--- src/rtl/ez8_alu.sv ---
// ez8_alu: 8-bit ALU for the ez8 datapath (GET/PUT, shift, add/sub, logic, SET, CLR/COM).
// Ports: clk/reset (async active-high); opcode/selector/direction decode; operand, regvalue,
//        accum, cin data in; result, accum_write, reg_write, z_write/zout, c_write/cout out.
// Latency: one clk; all outputs registered, no backpressure (accepts a new op every cycle).
module ez8_alu (
  input  logic       clk,
  input  logic       reset,
  input  logic [3:0] opcode,
  input  logic [7:0] operand,
  input  logic [7:0] regvalue,
  input  logic [7:0] accum,
  input  logic [2:0] selector,
  input  logic       direction,
  input  logic       cin,
  output logic [7:0] result,
  output logic       accum_write,
  output logic       reg_write,
  output logic       z_write,
  output logic       zout,
  output logic       c_write,
  output logic       cout
);

  logic [7:0] result_d, result_q;
  logic       accum_write_d, accum_write_q;
  logic       reg_write_d, reg_write_q;
  logic       z_write_d, z_write_q;
  logic       zout_d, zout_q;
  logic       c_write_d, c_write_q;
  logic       cout_d, cout_q;

  logic [7:0] src_b;
  logic [8:0] sum;
  logic [2:0] shamt;

  // opcode[2] picks the literal over the register-file value for every class that uses B.
  assign src_b = opcode[2] ? operand : regvalue;
  assign shamt = src_b[2:0];

  always_comb begin
    result_d      = 8'h00;
    accum_write_d = 1'b0;
    reg_write_d   = 1'b0;
    z_write_d     = 1'b0;
    c_write_d     = 1'b0;
    cout_d        = 1'b0;
    sum           = 9'h000;

    // Class is carried in opcode[1:0]; opcode[2] is the literal flag, so 0x01 and 1x01 etc.
    // all decode to the same class. 0000/0100 and 1111 are the special cases.
    case (opcode[1:0])
      2'b00: begin
        if (opcode == 4'b0000) begin
          // GET pulls the register into the accumulator, PUT pushes the accumulator out.
          result_d      = direction ? accum : regvalue;
          accum_write_d = ~direction;
          reg_write_d   = direction;
        end else if (opcode == 4'b0100) begin
          result_d      = operand;
          accum_write_d = ~direction;
          reg_write_d   = direction;
        end
      end

      2'b01: begin
        accum_write_d = ~direction;
        reg_write_d   = direction;
        z_write_d     = 1'b1;
        case (selector)
          3'b100:  result_d = accum >> shamt;
          3'b110:  result_d = 8'($signed(accum) >>> shamt);
          default: result_d = accum << shamt;
        endcase
      end

      2'b10: begin
        accum_write_d = ~direction;
        reg_write_d   = direction;
        z_write_d     = 1'b1;
        c_write_d     = 1'b1;
        // Subtraction is add-of-complement, so carry out = 1 means no borrow.
        case (selector)
          3'b010:  sum = {1'b0, accum} + {1'b0, src_b} + {8'h00, cin};
          3'b100:  sum = {1'b0, accum} + {1'b0, ~src_b} + 9'd1;
          3'b110:  sum = {1'b0, accum} + {1'b0, ~src_b} + {8'h00, cin};
          default: sum = {1'b0, accum} + {1'b0, src_b};
        endcase
        result_d = sum[7:0];
        cout_d   = sum[8];
      end

      default: begin
        accum_write_d = ~direction;
        reg_write_d   = direction;
        z_write_d     = 1'b1;
        if (opcode == 4'b1111) begin
          // CLR / COM share the logic class encoding with the literal flag set.
          result_d = (selector == 3'b100) ? ~regvalue : 8'h00;
        end else begin
          case (selector)
            3'b010:  result_d = accum | src_b;
            3'b100:  result_d = accum ^ src_b;
            default: result_d = accum & src_b;
          endcase
        end
      end
    endcase

    zout_d = z_write_d & (result_d == 8'h00);
  end

  always_ff @(posedge clk or posedge reset) begin
    if (reset) begin
      result_q      <= 8'h00;
      accum_write_q <= 1'b0;
      reg_write_q   <= 1'b0;
      z_write_q     <= 1'b0;
      zout_q        <= 1'b0;
      c_write_q     <= 1'b0;
      cout_q        <= 1'b0;
    end else begin
      result_q      <= result_d;
      accum_write_q <= accum_write_d;
      reg_write_q   <= reg_write_d;
      z_write_q     <= z_write_d;
      zout_q        <= zout_d;
      c_write_q     <= c_write_d;
      cout_q        <= cout_d;
    end
  end

  assign result      = result_q;
  assign accum_write = accum_write_q;
  assign reg_write   = reg_write_q;
  assign z_write     = z_write_q;
  assign zout        = zout_q;
  assign c_write     = c_write_q;
  assign cout        = cout_q;

endmodule

--- config.mk ---
export PLATFORM = asap7
export DESIGN_NAME = ez8_alu
export DESIGN_NICKNAME = d
export VERILOG_FILES = /design/src/rtl/ez8_alu.sv
export SDC_FILE = /design/constraint.sdc
export NUM_CORES = 1
export LEC_CHECK = 0
export ABC_AREA = 1
export BUFFER_PORTS_ARGS = -buffer_cell BUFx2_ASAP7_75t_R
export CAP_MARGIN = 20
export CORE_MARGIN = 2.5
export CORE_UTILIZATION = 65
export CORNER = BC
export DETAILED_ROUTE_END_ITERATION = 8
export PLACE_DENSITY_LB_ADDON = 0.25
export SETUP_SLACK_MARGIN = 20.0
export SYNTH_ARGS = -nofsm -noshare
export SYNTH_HDL_FRONTEND = slang
export SYNTH_SLANG_ARGS = --single-unit
--- constraint.sdc ---
# times in ps, capacitances in fF
create_clock -name clk -period 910 [get_ports clk]
set_input_delay 45.5 -clock clk [delete_from_list [all_inputs] [get_ports clk]]
set_output_delay 45.5 -clock clk [all_outputs]
set_load 2 [all_outputs]
==> out/results.tsv <==
metric	value	unit
setup_viol	0	
fmax	1960	MHz
p_per_area	2590	nW/µm²
die_h	14.3	µm
grt_usage	8.10	%
p_sw_share	52.3	%
avgViaCountPerCell	7.35	
grt_pass1_wl	2210	µm
internal-power	0.0745	mW
worst_setup_path_start_kind	primary input	
comb_power_share	75.4	%
min_period	509	ps
firstDrtPassIters	4	
yosys_warnings	1	
grt_pass1_vias	4323	
layout-area-overhead-vs-synth	8.36	%
drive_gt1_share	24.3	%
setup_tns	0	ps
grt_max_degree	25	
gp_congestion	0.607	
clk_path_buf_depth	2	
start_util	68.0	%
root_buffer	BUFx2	
drcViolationCount	0	
hp-class	primary input to async pin	
maxCapViolCount	0	
antenna_left	0	
rows	33	
slew_viol_final	0	
end_kind	flop	
tritoncts	built	
power_switching	0.0818	mW
crit_type	primary input to flop	
crit_chain	BUFx2 > INVx8 > NAND2x2 > NAND2x2 > INVx1 > FAx1 > OAI21x1 > AOI21x1 > NOR2x1 > OA21x2 > AO21x1 > FAx1 > FAx1 > INVx1 > AND3x1 > AOI21x1 > AOI21x1 > OAI21x1 > NAND2x1 > AOI21x1 > NOR2x2	
crit_required	927	ps
placed_cell_area	59.9	µm²
io_pins	49	
setup_slack	401	ps
htreeDepth	1	
cts_made_buffers	3	
port_buffers	48	
leakage	34.7	nW
seqPwrFrac	13.9	%
crit_path_max_incr_delay	69	ps
hold_buffers	0	
hpwl	1230	µm
p_clk_share	10.7	%
clk_pin_slew	18	ps
crit_arrival	526	ps
seq_area_frac_synth	9.54	%
cts-resized-gates	0	
syn_avg_cell_area	0.104	µm²
dieArea	203	µm²
rsz0062_at_grt	false	
wl_per_cell	2.15	µm
cpMostUsedCell	AOI21x1	
outcome	completed	
drtIter0Drc	91	
nets	624	
path_buf_inv	4	
power.total	0.156	mW
synth_cells	533	
cp_top_family	adder cells	
cp_slowest_cell	FAx1	
syn_area	55.6	µm²
die_w	14.3	µm
fin_util	73.7	%
totalWireLength	1400	µm
vias	4775	
worst_pin_slew	116	ps
synth-seq-cells	14	
irDropWorstVdd	1010	µV
n_antenna_cell	0	
overflow	0	
post-place-ws	375	ps
critical_path_peak_fanout	24	
coreArea	81.8	µm²
finish.instance_area	60.3	µm²
timing.final.crit_share	55.9	%
cts_setup_buffers	0	
final_hold_viol_count	0	
synthDistinctLibCells	40	
maxSlewHeadroom	63.8	%
clock_sink_count	14	
==> final cells by class <==
| class | count | area, µm² |
|---|---|---|
| clock buffers | 4 | 0.394 |
| tie cells | 14 | 0.612 |
| repair buffers | 48 | 3.50 |
| well taps | 66 | 1.92 |
| fillers | 454 | 21.5 |
| inverters | 91 | 4.21 |
| multi-input cells | 413 | 44.3 |
| flip-flops and latches | 14 | 5.31 |
==> registers in the layout (all words and copies together) (netlist names) <==
signal and cells:
zout 1, cout 1, z_write 1, accum_write 1, c_write 1, reg_write 1
result 8
==> synth_stat cells, drive strengths merged <==
cell | n | area [µm²]
AND3 | 15 | 1.31
BUF | 14 | 1.74
AOI211 | 4 | 0.700
OA211 | 8 | 0.933
NOR3 | 2 | 0.321
AO22 | 3 | 0.394
AO32 | 1 | 0.117
OA21 | 14 | 1.43
NAND2 | 81 | 7.90
TIEHI | 1 | 0.0437
AO21 | 51 | 4.46
FA | 4 | 0.816
NOR2 | 70 | 6.65
AOI22 | 5 | 0.729
OAI21 | 46 | 5.37
XNOR2 | 4 | 0.671
AND2 | 24 | 2.10
AO211 | 1 | 0.233
XOR2 | 8 | 1.30
INV | 91 | 4.21
OR4 | 2 | 0.204
AOI21 | 54 | 6.30
OAI22 | 1 | 0.146
OR3 | 1 | 0.0875
DFFASRHQN | 14 | 5.31
OR2 | 2 | 0.175
AO221 | 2 | 0.292
NAND3 | 8 | 1.28
AOI221 | 2 | 0.408
==> cell usage in the layout, fill, tap and decap left out <==
cell	instances
INVx1	82
NAND2x1	67
NOR2x1	61
AOI21x1	54
AO21x1	51
BUFx2	51
OAI21x1	46
AND2x2	24
AND3x1	15
NAND2x2	14
OA21x2	14
DFFASRHQNx1	14
TIEHIx1	14
NOR2x2	9
NAND3x1	8
OA211x2	8
INVx2	7
XOR2x2	7
AOI22x1	5
AOI211x1	4
FAx1	4
AO22x1	3
XNOR2x2	2
XNOR2x1	2
AOI221x1	2
AO221x1	2
OR2x2	2
NOR3x1	2
OR4x1	2
INVx8	1
INVx3	1
AO211x2	1
XOR2x1	1
AO32x1	1
OAI22x1	1
OR3x1	1
BUFx8	1
==> power by group through the flow <==
stage | Combinational (mW) | Clock, mW | Sequential [mW]
2_1_floorplan | 0.101 | 0 | 0.0221
3_3_place_gp | 0.116 | 0 | 0.0221
3_5_place_dp | 0.117 | 0 | 0.0222
4_1_cts | 0.117 | 0.0167 | 0.0217
5_1_grt | 0.123 | 0.0173 | 0.0217
6_report | 0.118 | 0.0167 | 0.0217
==> metal layers <==
layer	GRT usage, %	wire length (µm)
M5	1.76	46
M3	16.5	670
M2	18.4	454
M6	0	0
M7	0	0
M4	2.27	229
==> kinds of logic after synthesis <==
kind of cell               after synthesis  synth area share, %
AOI/OAI and AO/OA                      192                 38.7
DFF                                     14                 9.54
other                                    1               0.0786
and+or+nand+nor                        205                 36.0
xor gates and xnor gates                12                 3.54
adders and majority gates                4                 1.47
buffers and inverters                  105                 10.7
==> metrics by stage <==
stage,instances,hold WS (ps)
after floorplan,546,48.2
after global placement,646,64.3
after detailed placement,646,65.1
after CTS,650,30.2
after global routing,650,30.7
final,650,29.4
==> final timing paths <==
path / startpoint / endpoint / slack, ps / depth (start not counted)
worst min-delay path: reset / c_write / 29 / 2
worst max-delay path: opcode[2] / zout / 401 / 21
min in group clk: opcode[0] / c_write / 34 / 2
max in group asynchronous: reset / result[5] / 865 / 2
Power figures use the tool's default switching activity.
